`config.mk`:
```
export PLATFORM = ihp-sg13g2
export DESIGN_NAME = ram_bus_arbiter
export DESIGN_NICKNAME = d
export VERILOG_FILES = /design/src/rtl/ram_bus_arbiter.sv
export SDC_FILE = /design/constraint.sdc
export NUM_CORES = 1
export LEC_CHECK = 0
export ABC_AREA = 1
export BUFFER_PORTS_ARGS = -buffer_cell sg13g2_buf_2
export CAP_MARGIN = 20
export CORE_ASPECT_RATIO = 0.6
export CORE_MARGIN = 24
export CORE_UTILIZATION = 35
export DETAILED_ROUTE_END_ITERATION = 12
export GPL_TIMING_DRIVEN = 0
export HOLD_SLACK_MARGIN = 0.12
export SLEW_MARGIN = 20
export SYNTH_ARGS = -nofsm -noshare
export SYNTH_HDL_FRONTEND = slang
export SYNTH_SLANG_ARGS = --single-unit
export TNS_END_PERCENT = 20
```
`constraint.sdc`:
```
create_clock -name CLK -period 2.8 [get_ports CLK]
set_input_delay 0.28 -clock CLK [delete_from_list [all_inputs] [get_ports CLK]]
set_output_delay 0.28 -clock CLK [all_outputs]
set_load 0.01 [all_outputs]
```
`src/rtl/ram_bus_arbiter.sv`:
```
// Shares one single-port synchronous RAM between NUM_REQ masters: round-robin
// arbitration, one access at a time, req/ack handshake, lock-extended bursts.
// Define ARB_FIXED_PRIO_EN to switch to fixed priority (lowest index wins).
module ram_bus_arbiter #(
  parameter int NUM_REQ   = 3,
  parameter int ADDR_W    = 16,
  parameter int DATA_W    = 16,
  parameter int MAX_BURST = 4
) (
  input  logic                      CLK,
  input  logic                      RESET_N,
  input  logic [NUM_REQ-1:0]        req,
  input  logic [NUM_REQ-1:0]        lock,
  input  logic [NUM_REQ-1:0]        we,
  input  logic [NUM_REQ*ADDR_W-1:0] addr,
  input  logic [NUM_REQ*DATA_W-1:0] wdata,
  output logic [NUM_REQ-1:0]        gnt,
  output logic [NUM_REQ-1:0]        ack,
  output logic [DATA_W-1:0]         rdata,
  output logic                      busy,
  output logic [ADDR_W-1:0]         ram_addr,
  output logic [DATA_W-1:0]         ram_wdata,
  output logic                      ram_we,
  output logic                      ram_re,
  input  logic [DATA_W-1:0]         ram_rdata
);

  localparam int IDX_W = (NUM_REQ > 1) ? $clog2(NUM_REQ) : 1;
  localparam int CNT_W = 4;

  typedef enum logic [1:0] {
    S_IDLE,
    S_ISSUE,
    S_DONE
  } state_t;

  state_t              r_state;
  logic [IDX_W-1:0]    r_owner;
  logic [CNT_W-1:0]    r_burst_cnt;
  logic                r_is_read;
  logic [NUM_REQ-1:0]  r_gnt;
  logic [NUM_REQ-1:0]  r_ack;
  logic                r_busy;
  logic [ADDR_W-1:0]   r_ram_addr;
  logic [DATA_W-1:0]   r_ram_wdata;
  logic                r_ram_we;
  logic                r_ram_re;
  logic [DATA_W-1:0]   r_rdata_hold;

  logic [NUM_REQ-1:0]  w_owner_1h;
  logic [NUM_REQ-1:0]  w_cand;
  logic [IDX_W-1:0]    w_start;
  logic                w_found;
  logic [IDX_W-1:0]    w_win;
  logic                w_burst_go;
  logic                w_issue;
  logic [IDX_W-1:0]    w_sel;
  logic                w_sel_we;
  logic [ADDR_W-1:0]   w_sel_addr;
  logic [DATA_W-1:0]   w_sel_wdata;

  assign w_owner_1h = NUM_REQ'(1) << r_owner;

  // The owner just served is excluded from the arbitration made in DONE only.
  assign w_cand = req & ~((r_state == S_DONE) ? w_owner_1h : '0);

`ifdef ARB_FIXED_PRIO_EN
  assign w_start = '0;
`else
  logic [IDX_W-1:0] r_last_owner;
  logic [IDX_W-1:0] w_base;

  // In DONE the current owner becomes last_owner on this same edge.
  assign w_base  = (r_state == S_DONE) ? r_owner : r_last_owner;
  assign w_start = (w_base == IDX_W'(NUM_REQ - 1)) ? '0 : w_base + IDX_W'(1);
`endif

  // NOTE: every always_comb output gets a default first so no latch is inferred.
  always_comb begin
    w_found = 1'b0;
    w_win   = '0;
    for (int i = 0; i < NUM_REQ; i++) begin
      if (!w_found && w_cand[IDX_W'((int'(w_start) + i) % NUM_REQ)]) begin
        w_found = 1'b1;
        w_win   = IDX_W'((int'(w_start) + i) % NUM_REQ);
      end
    end
  end

  assign w_burst_go = (r_state == S_DONE) && lock[r_owner] && req[r_owner] &&
                      (r_burst_cnt < CNT_W'(MAX_BURST - 1));

  assign w_issue = ((r_state == S_IDLE) && w_found) ||
                   ((r_state == S_DONE) && (w_burst_go || w_found));

  assign w_sel       = w_burst_go ? r_owner : w_win;
  assign w_sel_we    = we[w_sel];
  assign w_sel_addr  = addr[int'(w_sel)*ADDR_W +: ADDR_W];
  assign w_sel_wdata = wdata[int'(w_sel)*DATA_W +: DATA_W];

  always_ff @(posedge CLK) begin
    if (!RESET_N) begin
      r_state      <= S_IDLE;
      r_owner      <= '0;
      r_burst_cnt  <= '0;
      r_is_read    <= 1'b0;
      r_gnt        <= '0;
      r_ack        <= '0;
      r_busy       <= 1'b0;
      r_ram_addr   <= '0;
      r_ram_wdata  <= '0;
      r_ram_we     <= 1'b0;
      r_ram_re     <= 1'b0;
      r_rdata_hold <= '0;
`ifndef ARB_FIXED_PRIO_EN
      r_last_owner <= IDX_W'(NUM_REQ - 1);
`endif
    end else begin
      r_ack    <= '0;
      r_ram_we <= 1'b0;
      r_ram_re <= 1'b0;
      case (r_state)
        S_IDLE: begin
          r_gnt  <= '0;
          r_busy <= 1'b0;
        end
        S_ISSUE: begin
          r_ack   <= w_owner_1h;
          r_state <= S_DONE;
        end
        S_DONE: begin
          if (r_is_read) r_rdata_hold <= ram_rdata;
          if (w_burst_go) begin
            r_burst_cnt <= r_burst_cnt + CNT_W'(1);
          end else begin
`ifndef ARB_FIXED_PRIO_EN
            r_last_owner <= r_owner;
`endif
            r_burst_cnt <= '0;
            r_gnt       <= '0;
            r_busy      <= 1'b0;
            r_state     <= S_IDLE;
          end
        end
        default: r_state <= S_IDLE;
      endcase

      // NOTE: with non-blocking assignments the last one in the block wins, so
      // this issue path overrides the per-state defaults written above.
      if (w_issue) begin
        r_state     <= S_ISSUE;
        r_owner     <= w_sel;
        r_gnt       <= NUM_REQ'(1) << w_sel;
        r_busy      <= 1'b1;
        r_ram_addr  <= w_sel_addr;
        r_ram_wdata <= w_sel_wdata;
        r_ram_we    <= w_sel_we;
        r_ram_re    <= ~w_sel_we;
        r_is_read   <= ~w_sel_we;
      end
    end
  end

  // Read data passes straight through during the ack cycle and is held after.
  assign rdata     = ((r_state == S_DONE) && r_is_read) ? ram_rdata : r_rdata_hold;
  assign gnt       = r_gnt;
  assign ack       = r_ack;
  assign busy      = r_busy;
  assign ram_addr  = r_ram_addr;
  assign ram_wdata = r_ram_wdata;
  assign ram_we    = r_ram_we;
  assign ram_re    = r_ram_re;

endmodule

```
==> results of run 1 <==
-- worst paths after layout --
| check | slack (ns) | startpoint | endpoint |
|---|---|---|---|
| hold / removal | 0.20 | we[2] | ram_we |
| hold reg to reg | 0.29 | ram_wdata[14] | ram_wdata[14] |
| setup reg to reg | 0.78 | r_state[1] | ram_addr[6] |
| setup / recovery | 0.78 | r_state[1] | ram_addr[6] |
-- layout make-up --
cell class | count | share of cell area, %
Tie cell | 66 | 4.38
Clock buffer | 17 | 6.85
Multi-Input combinational cell | 368 | 31.6
Timing Repair Buffer | 201 | 16.3
Buffer | 26 | 6.28
Sequential cell | 66 | 29.5
Clock inverter | 14 | 0.696
Inverter | 75 | 4.33
-- placed cells by master, fill, tap and decap left out --
master    netlist  routed
nand2b_1       16      16
inv_4           1       1
a21oi_2        28      28
nand2_2        96      96
nor2_1         23      23
buf_2           3     181
inv_2           3       3
buf_1           5      28
nand2b_2        1       1
inv_8           2       2
buf_8           6       7
nand3b_1        1       1
buf_16         10      26
nand2_1       102     102
tiehi           1      66
buf_4           2       2
and2_1          1       1
inv_1          68      82
nor2b_2         1       1
inv_16          1       1
dfrbpq_1       66      66
nor2b_1         6       6
a21oi_1        11      11
nor2_2          6       6
nand3_1        50      50
o21ai_1        26      26
-- state kept, by name, summed over array words and instances (netlist names) --
signal	cells
ram_re	1
r_last_owner	2
r_owner	2
busy	1
r_burst_cnt	2
gnt	3
r_rdata_hold	16
r_state	2
ram_addr	16
r_is_read	1
ack	3
ram_wdata	16
ram_we	1
-- cells by family after synthesis --
kind of cell	Yosys count	share of synthesized area, %
compound gates	65	9.44
buf+inv	101	14.8
flops	66	41.1
other cells	1	0.0923
simple gates	303	34.6
-- power breakdown --
part | switching (uW) | internal [uW] | total, uW
Clock | 360 | 868 | 1230
Combinational | 515 | 453 | 968
Sequential | 49.8 | 1480 | 1530
-- routing by layer --
layer	vias to the layer above	part of all wire, %	GRT usage [%]	wire, um
Metal1	2214	-	-	-
Metal2	1746	54	17.6	11500
Metal3	67	44	11.6	9390
Metal4	0	1.8	0	386
Metal5	-	0	0	0
-- through the flow --
step / hold slack (ns) / setup WS [ns] / std cells / power [uW] / utilization, %
finish: 0.200 / 0.775 / 833 / 3730 / 49.9
global route: 0.190 / 0.562 / 833 / 3900 / 49.9
CTS: 0.189 / 0.787 / 833 / 3770 / 49.9
detailed placement: 0.285 / 0.808 / 802 / 2520 / 46.1
global placement: 0.278 / 1.14 / 779 / 2460 / 45.4
floorplan: 0.267 / 1.38 / 601 / 2170 / -
-- worst register-to-register path, stage by stage (launching register included) --
cell and delay [ns]:
dfrbpq_1 0.24, inv_2 0.05, nor2_2 0.13, a21oi_1 0.19, nand2_1 0.07, nand3_1 0.18, nor2_2 0.13, nand3_1 0.11
nand2_2 0.06, nand2_2 0.08, buf_16 0.11, buf_16 0.08, buf_1 0.20, nand2_2 0.07, nand3_1 0.12, nand2_2 0.06
nand2_2 0.04
==> results.cfg, run 1 <==
[finish]
regArea_um2 = 3230
fin_nets = 944
postLayoutCellArea_um2 = 10900
synthToLayoutAreaGrowth_pct = 39.2
multi_input_area_um2 = 3460
fill_cells = 1322
antenna_cells = 0
drive_above_1_share_pct = 42.6

[floorplan]
rows = 30
start_util_pct = 35.8
ios = 180
fp.dieW_um = 242
tap_cells = 0
die_area_um2 = 39600
core_um2 = 21900
die_h_um = 164

[critical_path]
crit_required_ns = 2.98
cp.depth = 16
cpPeakStageDelay_ns = 0.24
crit_family = simple AND/OR/NAND/NOR gates
cp.arrival_ns = 2.20
worstPathCellList = inv_2 > nor2_2 > a21oi_1 > nand2_1 > nand3_1 > nor2_2 > nand3_1 > nand2_2 > nand2_2 > buf_16 > buf_16 > buf_1 > nand2_2 > nand3_1 > nand2_2 > nand2_2
startpoint_type = flip-flop
crit_slowest_cell = dfrbpq_1
critPathMostFrequentCell = nand2_2
crit_type = flip-flop to flip-flop
cp_max_fo = 8
crit_path_end_kind = flip-flop
crit_buf_inv = 4
r2r_cells = 16

[timing]
maxSlewHeadroom_pct = 87.8
final.min_clock_period_ns = 2.02
tns_ns = 0
fmaxAchievable_mhz = 494
setup-violations-final = 0
worstMarginPinSlew_ns = 0.306
finalCritPeriodShare_pct = 72.3
hold_viol = 0
drv_fanout = 1
final_max_slew_viol_count = 0
fin_skew_ns = 0.00901
rsz0062_at_grt = no

[cts]
hold_buffers = 0
cts_root_buf = buf_8
clock_sinks = 66
clock_path_buffers = 2
numCtsBuffers = 17
path_clk_slew_ns = 0.03
htree_levels = 4
cts_tree = done
clock_latency_ns = 0.29
post-cts-setup-buffer-count = 0
cts.repair.resized = 0

[drt]
avgRoutedWirePerCell_um = 25.5
drtAntennaViolNets = 0
vias_per_cell = 4.83
dr.pass1.iters = 4
drt_wl_total_mm = 21.2
drt_iter0_drc = 143
drc = 0
via_count = 4027

[logic_synthesis]
syn_avg_cell_area_um2 = 14.7
synth-seq-cells = 66
synth_most_common_cell = nand2_1
ys_types = 26
yosys-top-cells-area = dfrbpq_1, nand2_2, nand2_1
yosys.area.top_type_share_pct = 41.1
mappedNetlistArea_um2 = 7860
ys.flop_type = dfrbpq_1
yosysSeqAreaShare_pct = 41.1
ys_warn_count = 1
syn_inst = 536
synth.largest_area_cell = dfrbpq_1
ys_top_cells_by_count = nand2_1, nand2_2, inv_1

[status]
status = finished with violations
violations = max-fanout violations

[worst_hold_path]
hold_class = input pin to flip-flop
hold_path_depth = 3

[global_route]
grt_overflow_total = 0
grt_usage_pct = 7.12
grt_pass1_vias = 4379
grt_pass1_wl_mm = 31.6
grt_max_degree = 17
antenna_found_initial = 0

[pwr]
power_density_nw_per_um2 = 340
peakVddDrop_mv = 9.77
power_leakage_uw = 0.768

[placement]
port_buffers = 178
routabilityCongestion = 0.583
postPlaceCellArea_um2 = 10100
dp_hpwl_mm = 18.1

[flow_run]
cap_viol_max_count = 0
(Power assumes the default switching activity.)
==> run 2, diff against run 1 <==
Clock period 2.8 ns to 2.05 ns, I/O delays scaled along.
==> run 2 against run 1 <==
Against the previous run:
- the run still ends with max-fanout violations unresolved
- die area stayed put
- non-clock buffer count rose by 15
- sequential cell count unchanged
- power up 38%
- sequential power grew 37%
- sequential share of layout area down 0.52 points
- cell count up 1.8%
- fmax grew 6.6%
- combinational power up 40%
- largest cell class unchanged
==> results.cfg, run 2 (same netlist as run 1, synthesis figures left out) <==
[critical_path]
crit_buf_inv = 5
worstPathCellList = inv_4 > nand2_2 > nand2_1 > nand2_2 > nor2_2 > nand2_2 > nand3_1 > buf_1 > nand2_1 > nor2b_1 > nor2b_2 > nand2_2 > nand2_2 > buf_16 > buf_16 > buf_2 > nand2_2 > nand3_1 > nand2_2 > nand2_2
r2r_cells = 20
setup.worst_path.end = ram_wdata[7]
crit_family = simple AND/OR/NAND/NOR gates
worstReg2RegStart = r_state[0]
cp_max_fo = 8
r2r_setup_slack_ns = 0.15
startpoint_type = flip-flop
crit_path_end_kind = flip-flop
crit_slowest_cell = dfrbpq_1
critPathMostFrequentCell = nand2_2
rr_endpoint = ram_wdata[7]
cp.arrival_ns = 2.07
cpPeakStageDelay_ns = 0.22
cp.depth = 20
crit_required_ns = 2.22
crit_type = flip-flop to flip-flop
cp-startpoint = r_state[0]

[drt]
drc = 0
wl_metal3_mm = 9.43
wirelength_metal2_mm = 11.6
drtAntennaViolNets = 0
dr.pass1.iters = 4
drt_wl_total_mm = 21.4
drt_iter0_drc = 144
metal4_length_um = 384
vias_per_cell = 4.85
via_count = 4114
avgRoutedWirePerCell_um = 25.2

[worst_hold_path]
hold_class = input pin to flip-flop

[floorplan]
die_area_um2 = 39600
start_util_pct = 35.8
ios = 180
fp.dieW_um = 242
die_h_um = 164
tap_cells = 0
rows = 30
core_um2 = 21900

[timing]
worstMarginPinSlew_ns = 0.287
final_max_slew_viol_count = 0
tns_ns = 0
setup_ws_ns = 0.151
drv_fanout = 1
setup-violations-final = 0
fin_skew_ns = 0.00848
hold_viol = 0
fmaxAchievable_mhz = 526
final.min_clock_period_ns = 1.90
finalCritPeriodShare_pct = 92.7
maxSlewHeadroom_pct = 88.6

[finish]
synthToLayoutAreaGrowth_pct = 41.7
drive_above_1_share_pct = 43.9
postLayoutCellArea_um2 = 11100
regArea_um2 = 3230
multi_input_area_um2 = 3480
layout_common_cells = buf_2, nand2_1, nand2_2, inv_1
fin_nets = 959
final_common_cell = buf_2
fill_cells = 1311
antenna_cells = 0
instances_no_fill = 848

[pwr]
p_total_uw = 5130
peakVddDrop_mv = 13.3
power_density_nw_per_um2 = 460
power_leakage_uw = 0.759

[cts]
clock_latency_ns = 0.29
clock_path_buffers = 2
cts_root_buf = buf_8
htree_levels = 4
numCtsBuffers = 17
path_clk_slew_ns = 0.03
cts_tree = done
clock_sinks = 66

[global_route]
grt_usage_pct = 7.13
grt_pass1_vias = 4393
grt_pass1_wl_mm = 31.7
antenna_found_initial = 0
grt_overflow_total = 0
grt_max_degree = 17

[status]
status = finished with violations
violations = max-fanout violations

[flow_run]
cap_viol_max_count = 0

[placement]
postPlaceCellArea_um2 = 10100
dp_hpwl_mm = 18.1
port_buffers = 178
dpl_worst_slack_ns = 0.0581
routabilityCongestion = 0.583
dp.cells = 802
run 2: power by group:
group / total, uW / internal [uW] / switching (uW)
Clock: 1680 / 1190 / 493
Combinational: 1360 / 647 / 714
Sequential: 2090 / 2020 / 68.3
run 2: layout make-up:
cell class	count	area share, %
Clock inverter	14	0.684
Multi-Input combinational cell	368	31.2
Sequential cell	66	29.0
Clock buffer	17	6.73
Tie cell	66	4.30
Buffer	26	6.17
Inverter	75	4.27
Timing Repair Buffer	216	17.6
run 2: how the worst min path moves through the flow:
stage | start | end | slack [ns] | depth (start not counted)
global route | ram_rdata[2] | r_rdata_hold[2] | 0.13 | 3
detailed placement | ram_wdata[14] | ram_wdata[14] | 0.29 | 2
floorplan | r_burst_cnt[1] | r_burst_cnt[1] | 0.27 | 2
CTS | RESET_N | r_burst_cnt[0] | 0.12 | 3
global placement | r_burst_cnt[1] | r_burst_cnt[1] | 0.28 | 2
finish | RESET_N | r_burst_cnt[0] | 0.15 | 3
run 2: per-layer routing:
layer | GRT usage, % | part of all wire, %
Metal3 | 11.6 | 44
Metal5 | 0 | 0
Metal2 | 17.6 | 54
Metal4 | 0 | 1.8
run 2: what timing repair did:
item,in CTS,in global routing
resized for setup,0,17
setup endpoints to repair,0,27
endpoints found under the hold margin,3,0
hold buffers,3,0
setup buffers,0,12
run 2: through the flow:
step	utilization (%)	hold WS, ns
floorplan	-	0.267
global placement	45.4	0.278
detailed placement	46.1	0.285
CTS	50.1	0.122
global route	50.8	0.134
finish	50.8	0.146
run 2: worst register-to-register path: stages, from the launching register on:
cell	delay (ns)
dfrbpq_1	0.22
inv_4	0.05
nand2_2	0.09
nand2_1	0.07
nand2_2	0.09
nor2_2	0.13
nand2_2	0.06
nand3_1	0.09
buf_1	0.10
nand2_1	0.05
nor2b_1	0.08
nor2b_2	0.04
nand2_2	0.04
nand2_2	0.08
buf_16	0.11
buf_16	0.08
buf_2	0.14
nand2_2	0.05
nand3_1	0.12
nand2_2	0.05
nand2_2	0.04
